**src/rtl/mips_control_pkg.sv**
```systemverilog
// -----------------------------------------------------------------------------
// mips_control_pkg
// Shared definitions for the multicycle MIPS control path: opcode constants,
// FSM state encodings, alu_op codes (also consumed by the ALU control decoder),
// and the alu_src_b / pc_source mux select codes.
// Optional feature macro: UCMC_JUMP_EN (adds the JUMP state for opcode 000010).
// -----------------------------------------------------------------------------
package mips_control_pkg;

  // Opcodes, instruction bits [31:26]
  localparam logic [5:0] OP_RTYPE = 6'b000000;
  localparam logic [5:0] OP_LW    = 6'b100011;
  localparam logic [5:0] OP_SW    = 6'b101011;
  localparam logic [5:0] OP_BEQ   = 6'b000100;
  localparam logic [5:0] OP_ADDI  = 6'b001000;
  localparam logic [5:0] OP_ANDI  = 6'b001100;
  localparam logic [5:0] OP_ORI   = 6'b001101;
  localparam logic [5:0] OP_SLTI  = 6'b001010;
  localparam logic [5:0] OP_J     = 6'b000010;

  // FSM states; the numeric values are visible on the debug state port
  typedef enum logic [3:0] {
    ST_FETCH  = 4'd0,
    ST_DECODE = 4'd1,
    ST_MEMADR = 4'd2,
    ST_MEMRD  = 4'd3,
    ST_MEMWB  = 4'd4,
    ST_MEMWR  = 4'd5,
    ST_REX    = 4'd6,
    ST_RWB    = 4'd7,
    ST_BEQ    = 4'd8,
    ST_IEX    = 4'd9,
    ST_IWB    = 4'd10,
`ifdef UCMC_JUMP_EN
    ST_JUMP   = 4'd11,
`endif
    ST_TRAP   = 4'd12
  } state_t;

  // alu_op codes shared with the ALU control decoder
  localparam logic [2:0] ALU_ADD   = 3'b000;
  localparam logic [2:0] ALU_SUB   = 3'b001;
  localparam logic [2:0] ALU_FUNCT = 3'b010;
  localparam logic [2:0] ALU_OR    = 3'b011;
  localparam logic [2:0] ALU_SLT   = 3'b100;
  localparam logic [2:0] ALU_AND   = 3'b101;

  // alu_src_b selects
  localparam logic [1:0] SRCB_REG     = 2'b00;
  localparam logic [1:0] SRCB_FOUR    = 2'b01;
  localparam logic [1:0] SRCB_IMM     = 2'b10;
  localparam logic [1:0] SRCB_IMM_SH2 = 2'b11;

  // pc_source selects
  localparam logic [1:0] PCSRC_ALU    = 2'b00;
  localparam logic [1:0] PCSRC_ALUOUT = 2'b01;
  localparam logic [1:0] PCSRC_JUMP   = 2'b10;

  // ALU operation for the immediate-arithmetic group
  function automatic logic [2:0] itype_alu_op(input logic [5:0] op);
    logic [2:0] res;
    case (op)
      OP_ANDI: res = ALU_AND;
      OP_ORI:  res = ALU_OR;
      OP_SLTI: res = ALU_SLT;
      default: res = ALU_ADD;
    endcase
    return res;
  endfunction

endpackage

```
**src/rtl/unidad_de_control_multiciclo_salidas.sv**
```systemverilog
// -----------------------------------------------------------------------------
// salidas_control_multiciclo
// Combinational state-to-output decoder for the multicycle control FSM.
// Inputs : state (current FSM state), opcode (IR[31:26]), mem_ready, zero,
//          reset (forces every strobe low while high).
// Outputs: all datapath enables and mux selects, alu_op, illegal.
// Optional feature macro: UCMC_JUMP_EN (decodes the JUMP state).
// -----------------------------------------------------------------------------
module salidas_control_multiciclo
  import mips_control_pkg::*;
(
  input  logic [3:0] state,
  input  logic [5:0] opcode,
  input  logic       mem_ready,
  input  logic       zero,
  input  logic       reset,
  output logic       pc_en,
  output logic       i_or_d,
  output logic       mem_read,
  output logic       mem_write,
  output logic       ir_write,
  output logic       reg_dst,
  output logic       mem_to_reg,
  output logic       reg_write,
  output logic       alu_src_a,
  output logic [1:0] alu_src_b,
  output logic [1:0] pc_source,
  output logic [2:0] alu_op,
  output logic       illegal
);

  logic pc_write;
  logic branch;
  logic mem_read_c;
  logic mem_write_c;
  logic ir_write_c;
  logic reg_write_c;

  // Moore decode of state; only FETCH looks at mem_ready and only BEQ at zero
  always_comb begin
    pc_write    = 1'b0;
    branch      = 1'b0;
    mem_read_c  = 1'b0;
    mem_write_c = 1'b0;
    ir_write_c  = 1'b0;
    reg_write_c = 1'b0;
    i_or_d      = 1'b0;
    reg_dst     = 1'b0;
    mem_to_reg  = 1'b0;
    alu_src_a   = 1'b0;
    alu_src_b   = SRCB_REG;
    pc_source   = PCSRC_ALU;
    alu_op      = ALU_ADD;
    illegal     = 1'b0;
    case (state)
      ST_FETCH: begin
        mem_read_c = 1'b1;
        alu_src_b  = SRCB_FOUR;
        // PC+4 and IR capture happen only on the cycle memory delivers
        ir_write_c = mem_ready;
        pc_write   = mem_ready;
      end
      ST_DECODE: alu_src_b = SRCB_IMM_SH2;
      ST_MEMADR: begin
        alu_src_a = 1'b1;
        alu_src_b = SRCB_IMM;
      end
      ST_MEMRD: begin
        mem_read_c = 1'b1;
        i_or_d     = 1'b1;
      end
      ST_MEMWB: begin
        reg_write_c = 1'b1;
        mem_to_reg  = 1'b1;
      end
      ST_MEMWR: begin
        mem_write_c = 1'b1;
        i_or_d      = 1'b1;
      end
      ST_REX: begin
        alu_src_a = 1'b1;
        alu_op    = ALU_FUNCT;
      end
      ST_RWB: begin
        reg_write_c = 1'b1;
        reg_dst     = 1'b1;
      end
      ST_BEQ: begin
        alu_src_a = 1'b1;
        alu_op    = ALU_SUB;
        branch    = 1'b1;
        pc_source = PCSRC_ALUOUT;
      end
      ST_IEX: begin
        alu_src_a = 1'b1;
        alu_src_b = SRCB_IMM;
        alu_op    = itype_alu_op(opcode);
      end
      ST_IWB: reg_write_c = 1'b1;
`ifdef UCMC_JUMP_EN
      ST_JUMP: begin
        pc_write  = 1'b1;
        pc_source = PCSRC_JUMP;
      end
`endif
      ST_TRAP: illegal = 1'b1;
      default: illegal = 1'b0;
    endcase

    if (reset) begin
      pc_en     = 1'b0;
      mem_read  = 1'b0;
      mem_write = 1'b0;
      ir_write  = 1'b0;
      reg_write = 1'b0;
    end else begin
      pc_en     = pc_write | (branch & zero);
      mem_read  = mem_read_c;
      mem_write = mem_write_c;
      ir_write  = ir_write_c;
      reg_write = reg_write_c;
    end
  end

endmodule

```
**src/rtl/unidad_de_control_multiciclo.sv**
```systemverilog
// -----------------------------------------------------------------------------
// unidad_de_control_multiciclo
// Multicycle main control FSM for the MIPS datapath. Holds the state register
// and next-state logic; outputs come from salidas_control_multiciclo.
// Inputs : clk, reset (sync, active-high), opcode (IR[31:26]), zero (ALU flag),
//          mem_ready (memory completes the access this cycle).
// Outputs: pc_en, i_or_d, mem_read, mem_write, ir_write, reg_dst, mem_to_reg,
//          reg_write, alu_src_a, alu_src_b[1:0], pc_source[1:0], alu_op[2:0],
//          state[3:0] (debug), illegal (high in TRAP).
// Optional feature macro: UCMC_JUMP_EN (opcode 000010 executes as a jump;
//          otherwise it traps).
// -----------------------------------------------------------------------------
module unidad_de_control_multiciclo
  import mips_control_pkg::*;
(
  input  logic       clk,
  input  logic       reset,
  input  logic [5:0] opcode,
  input  logic       zero,
  input  logic       mem_ready,
  output logic       pc_en,
  output logic       i_or_d,
  output logic       mem_read,
  output logic       mem_write,
  output logic       ir_write,
  output logic       reg_dst,
  output logic       mem_to_reg,
  output logic       reg_write,
  output logic       alu_src_a,
  output logic [1:0] alu_src_b,
  output logic [1:0] pc_source,
  output logic [2:0] alu_op,
  output logic [3:0] state,
  output logic       illegal
);

  state_t state_q;
  state_t state_d;

  // Next-state sequencing; unknown encodings fall into TRAP
  always_comb begin
    state_d = state_q;
    case (state_q)
      ST_FETCH: begin
        if (mem_ready) state_d = ST_DECODE;
        else           state_d = ST_FETCH;
      end
      ST_DECODE: begin
        case (opcode)
          OP_LW, OP_SW:                     state_d = ST_MEMADR;
          OP_RTYPE:                         state_d = ST_REX;
          OP_BEQ:                           state_d = ST_BEQ;
          OP_ADDI, OP_ANDI, OP_ORI, OP_SLTI: state_d = ST_IEX;
`ifdef UCMC_JUMP_EN
          OP_J:                             state_d = ST_JUMP;
`endif
          default:                          state_d = ST_TRAP;
        endcase
      end
      ST_MEMADR: begin
        if (opcode == OP_SW) state_d = ST_MEMWR;
        else                 state_d = ST_MEMRD;
      end
      ST_MEMRD: begin
        if (mem_ready) state_d = ST_MEMWB;
        else           state_d = ST_MEMRD;
      end
      ST_MEMWR: begin
        if (mem_ready) state_d = ST_FETCH;
        else           state_d = ST_MEMWR;
      end
      ST_MEMWB: state_d = ST_FETCH;
      ST_REX:   state_d = ST_RWB;
      ST_RWB:   state_d = ST_FETCH;
      ST_BEQ:   state_d = ST_FETCH;
      ST_IEX:   state_d = ST_IWB;
      ST_IWB:   state_d = ST_FETCH;
`ifdef UCMC_JUMP_EN
      ST_JUMP:  state_d = ST_FETCH;
`endif
      ST_TRAP:  state_d = ST_TRAP;
      default:  state_d = ST_TRAP;
    endcase
  end

  // State register with synchronous reset
  always_ff @(posedge clk) begin
    if (reset) state_q <= ST_FETCH;
    else       state_q <= state_d;
  end

  assign state = state_q;

  salidas_control_multiciclo u_salidas (
    .state      (state_q),
    .opcode     (opcode),
    .mem_ready  (mem_ready),
    .zero       (zero),
    .reset      (reset),
    .pc_en      (pc_en),
    .i_or_d     (i_or_d),
    .mem_read   (mem_read),
    .mem_write  (mem_write),
    .ir_write   (ir_write),
    .reg_dst    (reg_dst),
    .mem_to_reg (mem_to_reg),
    .reg_write  (reg_write),
    .alu_src_a  (alu_src_a),
    .alu_src_b  (alu_src_b),
    .pc_source  (pc_source),
    .alu_op     (alu_op),
    .illegal    (illegal)
  );

endmodule

```
**config.mk**
```make
export PLATFORM = ihp-sg13g2
export DESIGN_NAME = unidad_de_control_multiciclo
export DESIGN_NICKNAME = d
export VERILOG_FILES = /design/src/rtl/mips_control_pkg.sv /design/src/rtl/unidad_de_control_multiciclo_salidas.sv /design/src/rtl/unidad_de_control_multiciclo.sv
export SDC_FILE = /design/constraint.sdc
export NUM_CORES = 1
export LEC_CHECK = 0
export ABC_CLOCK_PERIOD_IN_PS = 900
export BUFFER_PORTS_ARGS = -buffer_cell sg13g2_buf_2
export CAP_MARGIN = 10
export CORE_AREA = 24 24 87 90
export CTS_CLUSTER_SIZE = 6
export DETAILED_ROUTE_END_ITERATION = 10
export DIE_AREA = 0 0 111 114
export HOLD_SLACK_MARGIN = 0.03
export PLACE_DENSITY = 0.61
export SYNTH_ARGS = -nofsm -noshare
export SYNTH_HDL_FRONTEND = slang
export SYNTH_SLANG_ARGS = --single-unit
```
**constraint.sdc**
```tcl
create_clock -name clk -period 0.9 [get_ports clk]
set_input_delay 0.225 -clock clk [delete_from_list [all_inputs] [get_ports clk]]
set_output_delay 0.225 -clock clk [all_outputs]
set_load 0.02 [all_outputs]
```
==> impl_results.md, run 1 <==
* Starting density of the core at 29.9%
* Multiplexer share of the synthesized area at 3.20%
* Seq cells post-synth at 4
* Largest family of logic cells by synthesized area: simple AND/OR/NAND/NOR gates
* Fillcell total at 235
* Family with the most delay on the worst path: simple AND/OR/NAND/NOR gates
* Die H at 114 um
* Gate power share at 57.9%
* IO Port Bufs at 29
* Setup CP Type: reg2out
* F_max at 896 MHz
* WP buf/inv at 3
* CTS tree: built
* # H-tree levels at 1
* Switching share of power at 33.4%
* Hold Fails Final Rpt at 0
* DP HPWL at 3160 um
* First-pass GRT wire length at 6160 um
* Worst Path Arrival at 890 ps
* Mapped cell area at 1140 um^2
* Die width at 111 um
* Clock Power Share at 13.1%
* FP Rows at 16
* CP max stage cell: dfrbpq_2
* CP Cell Sequence: buf_2 > inv_2 > nor2_2 > nor3_1 > a21oi_1 > nor2_2 > buf_8
* Worst setup margin at -217 ps
* Compound-Gate Fraction of Synth Area at 16.0%
* CTS Sinks at 4
* Clock slew at the register clock pins of the worst setup and hold paths at 30 ps
* Pre-CTS WS at -162 ps
* Antenna violations before repair at 0
* Area delta synth->final at 97.8%
* Highest routing layer actually used: Metal4
* Internal power at 0.000653 W
* Core footprint at 3800 um^2
* Seq pwr share at 29.1%
* Syn avg cell area at 11.2 um^2
* Area leader, netlist: dfrbpq_1
* Net switching component of the power at 0.000328 W
* Worst-Skew Late Latency at 140 ps
* Post-synthesis sequential area ratio at 17.3%
* Most frequent cells in the layout: 42 x buf_1, 34 x buf_2, 17 x buf_8
* Synth Instances at 101
* Post-synthesis xor/xnor area fraction at 2.56%
* Pin count of the biggest net entering global routing at 8
* Hold WC Path Type: in2reg
* Commonest non-fill, non-tap cell in the layout: buf_1
* Max-slew violations at 0
* CP max stage delay at 190 ps
* Worst Skew at 0.721 ps
* Unrepaired setup endpoints after global routing: yes
* Clock Tree Buf Depth at 2
* Final Total Pwr at 0.000981 W
* Via/cell ratio at 4.99
* Vias in the first global route at 986
* Final setup vio count at 19
* Layout cell share with drive strength beyond 1 at 45.5%
* Crit-path max FO at 5
* Total number of vias at 954
* Power density cells at 437 nW/um^2
* Worst slew pin tran at 132 ps
* ANT cells at 0
* DR WL Metal4 at 29 um
* Final Core Density at 59.1%
* Worst Setup Start Kind: flop
* Tap Cells at 0
* Routed Antenna Nets at 0
* Number of flip-flops under the largest register name at 4
* Total wire length at 3990 um
* Run status: complete, but fails checks
* CP endpoint kind: output pin
* Synth top area share at 17.3%
* Most used cell, CP: nor2_2
* GRT Util Overall at 4.32%
* Min cycle time layout at 1120 ps
* Remaining global-route overflow at 0
* Simple-gate area share of the yosys netlist at 49.0%
* Setup TNS at -2900 ps
* Drt drc at 0
* Gpl congestion at 0.530
* Max-fanout violation count at 0
* DRT Pass-1 Iters at 4
* Clock Tree Root: buf_2
* Metal2 Wirelength at 2450 um
* Worst vdd ir at 1.34 mV
* Nets at 202
* Top FF cell, synth: dfrbpq_1
* Max Cap Viol at 0
* Final Hold Slack at 389 ps
* IO Count at 31
* Worst EP required at 670 ps
* Post-synthesis cell type count at 32
* Die ar. at 12700 um^2
* Cell leakage power at 113 nW
* Drt initial violations at 42
* Failing checks: setup timing
* Tcrit/Tclk final at 124%
* Num CTS Buffers at 3
* Yosys synthesis warning count at 1
* Slew Limit Headroom at 94.7%
* Routed wl Metal3 at 1510 um
* Area contributors post-synth: dfrbpq_1 17%, nor2_1 10%, nor3_1 8.8%
* Drt wl/cell at 20.9 um
==> Yosys cell counts (3+ instances only) <==
library cell	n
nand2_1	4
nor3_1	11
nor2_1	16
nor4_1	5
a21oi_1	9
o21ai_1	7
dfrbpq_1	4
buf_1	4
inv_1	3
or2_1	3
nand3_1	3
nand2b_1	3
==> power groups by stage <==
stage / sequential [W] / combinational [W] / clock, W
after floorplan: 0.000285 / 0.000242 / 0
after global placement: 0.000281 / 0.000394 / 0
after detailed placement: 0.000282 / 0.000401 / 0
after CTS: 0.000283 / 0.000473 / 0.000128
after global routing: 0.000287 / 0.000615 / 0.000135
final: 0.000285 / 0.000568 / 0.000128
==> worst min-delay path: stages <==
cell and delay [ps]:
buf_2 90, o21ai_1 70, nand2_1 50, a21oi_2 50
==> repair_timing <==
item,in CTS,in global routing
resized for setup,19,26
hold buffers,0,0
endpoints found under the setup margin,20,20
pin swaps,10,6
setup buffers,12,4
==> kinds of logic after synthesis <==
family,after synthesis
simple gates,59
compound gates,19
buf+inv,13
flops,4
xor+xnor,2
mux,2
other cells,2
==> layer usage <==
layer	GRT usage [%]	vias up
Metal5	0	-
Metal4	0	0
Metal3	5.57	10
Metal2	12.7	420
Metal1	-	524
==> stage by stage <==
stage / std cells / cell area [um^2]
floorplan: 104 / 1260
global placement: 175 / 1770
detailed placement: 175 / 1770
CTS: 189 / 2010
global route: 191 / 2250
finish: 191 / 2250
==> cell type report <==
type	count	area [um^2]	area share [%]
repair buffers	91	1010	44.9
multi-input cells	82	931	41.4
flip-flops and latches	4	203	9.05
tie cells	5	36.3	1.62
clock buffers	4	34.5	1.53
inverters	5	32.7	1.45
==> path summary, 6_finish.rpt <==
check | slack [ps] | end | depth (start not counted) | from
max | -220 | reg_write | 7 | state[1]
min | 390 | state[0] | 4 | mem_ready
max reg2reg | -130 | state[1] | 9 | state[1]
min reg2reg | 470 | state[3] | 3 | state[0]
Power figures use the tool's default switching activity.
==> inputs of run 2 (changes only) <==
REMOVE_ABC_BUFFERS = 1   (was unset)
==> run 2 against run 1 <==
- the run still ends with setup timing unresolved
- sequential share of layout area is 0.36 points lower
- utilization is 2.5 points higher
- via count is 2.7% higher
- largest cell class unchanged
- highest routed layer unchanged
==> impl_results.md, run 2 (synthesis results as in run 1) <==
* Run status: complete, but fails checks
* Failing checks: setup timing
* Drt drc at 0
* DP HPWL at 3110 um
* Fillcell total at 198
* CP endpoint: i_or_d
* Nets at 197
* Die width at 111 um
* Metal2 Wirelength at 2600 um
* CTS Sinks at 4
* Tap Cells at 0
* IO Count at 31
* Crit-path max FO at 7
* Gpl congestion at 0.557
* First-pass GRT wire length at 6850 um
* Reg2Reg Setup Slack at -120 ps
* Worst Setup Start Kind: flop
* Unrepaired setup endpoints after global routing: yes
* Final setup vio count at 19
* CTS tree: built
* Routed Antenna Nets at 0
* Die ar. at 12700 um^2
* Remaining global-route overflow at 0
* Area delta synth->final at 106%
* Max-fanout violation count at 0
* Worst Path Arrival at 870 ps
* Setup TNS at -2730 ps
* Antenna violations before repair at 0
* Final Hold Slack at 399 ps
* Power density cells at 439 nW/um^2
* FP Rows at 16
* Die H at 114 um
* Number of flip-flops under the largest register name at 4
* Worst vdd ir at 4.25 mV
* Min cycle time layout at 1090 ps
* Slew Limit Headroom at 93.4%
* Final Total Pwr at 0.00103 W
* Reg2Reg Depth at 7
* Worst EP required at 670 ps
* GRT Util Overall at 4.83%
* Tcrit/Tclk final at 121%
* Area of the multi-input gates at 949 um^2
* Final Core Density at 61.5%
* ANT cells at 0
* Clock Tree Root: buf_2
* CP endpoint kind: output pin
* Drt initial violations at 86
* Cts hold-fix bufs at 0
* Vias in the first global route at 1016
* Commonest non-fill, non-tap cell in the layout: buf_2
* # H-tree levels at 1
* Hold Fails Final Rpt at 0
* Max-slew violations at 0
* Total number of vias at 980
* Starting density of the core at 29.9%
* Max Cap Viol at 0
* Num CTS Buffers at 3
* DRT Pass-1 Iters at 4
* Drt wl/cell at 24.2 um
* Core footprint at 3800 um^2
* IO Port Bufs at 29
* Worst setup margin at -193 ps
* Routed wl Metal3 at 1710 um
* Clock Tree Buf Depth at 2
* Pin count of the biggest net entering global routing at 8
* Clock slew at the register clock pins of the worst setup and hold paths at 30 ps
* Setup CP Type: reg2out
* Setup crit start: state[2]
* Reg2reg start: state[0]
* Worst slew pin tran at 166 ps
* Worst-Skew Late Latency at 130 ps
* Worst Skew at 0.461 ps
* Most frequent cells in the layout: 37 x buf_2, 34 x buf_1, 14 x buf_8
* Via/cell ratio at 5.30
* Total wire length at 4470 um
* Hold WC Path Type: in2reg
* F_max at 915 MHz
* Layout cell share with drive strength beyond 1 at 49.7%
* R2r endpoint: state[2]
* Cell leakage power at 117 nW
* DR WL Metal4 at 163 um
* Register area at 203 um^2
-- run 2: cell count changes in the layout (fill, tap and decap cells not counted), sizes merged --
| cell | delta |
|---|---|
| buf | -6 |
-- run 2: stage by stage --
| step | setup slack [ps] | std cells | instance area [um^2] |
|---|---|---|---|
| floorplan | -333 | 96 | 1070 |
| finish | -193 | 185 | 2340 |
| CTS | -210 | 182 | 2160 |
| global placement | -138 | 170 | 1720 |
| detailed placement | -168 | 170 | 1720 |
| global route | -289 | 185 | 2340 |
-- run 2: critical path: stages (launching register included) --
cell	delay, ps
dfrbpq_2	230
buf_8	100
buf_2	70
xnor2_1	100
nor3_2	100
buf_2	130
-- run 2: worst min path at each step --
stage                    from       end  slack (ps)  depth (start not counted)
finish              mem_ready  state[0]         400                          4
global route            reset  state[3]         430                          3
CTS                     reset  state[3]         390                          3
detailed placement   state[0]  state[3]         410                          3
global placement     state[0]  state[3]         400                          3
floorplan               reset  state[3]         280                          1
-- run 2: final cells by class --
cell class,instances,share of cell area [%]
timing repair buffer,86,45.6
multi-input combinational,82,40.5
sequential,4,8.68
inverter,5,2.48
tie,5,1.55
clock buffer,3,1.16
-- run 2: repair_timing --
action,4_1_cts,5_1_grt
resized for setup,48,20
pin swaps,19,14
setup buffers,11,6
endpoints found under the setup margin,21,21
-- run 2: per-layer routing --
metal   part of all wire, %  track usage [%]  up-vias
Metal3                   38             6.34       29
Metal2                   58             13.8      436
Metal5                    0                0        -
Metal1                    -                -      515
Metal4                  3.6            0.309        0
-- run 2: power breakdown --
group	total [W]	switching, W	internal (W)
logic	0.000638	0.000286	0.000352
registers	0.000286	0.0000184	0.000267
clock network	0.000105	0.0000400	0.0000648
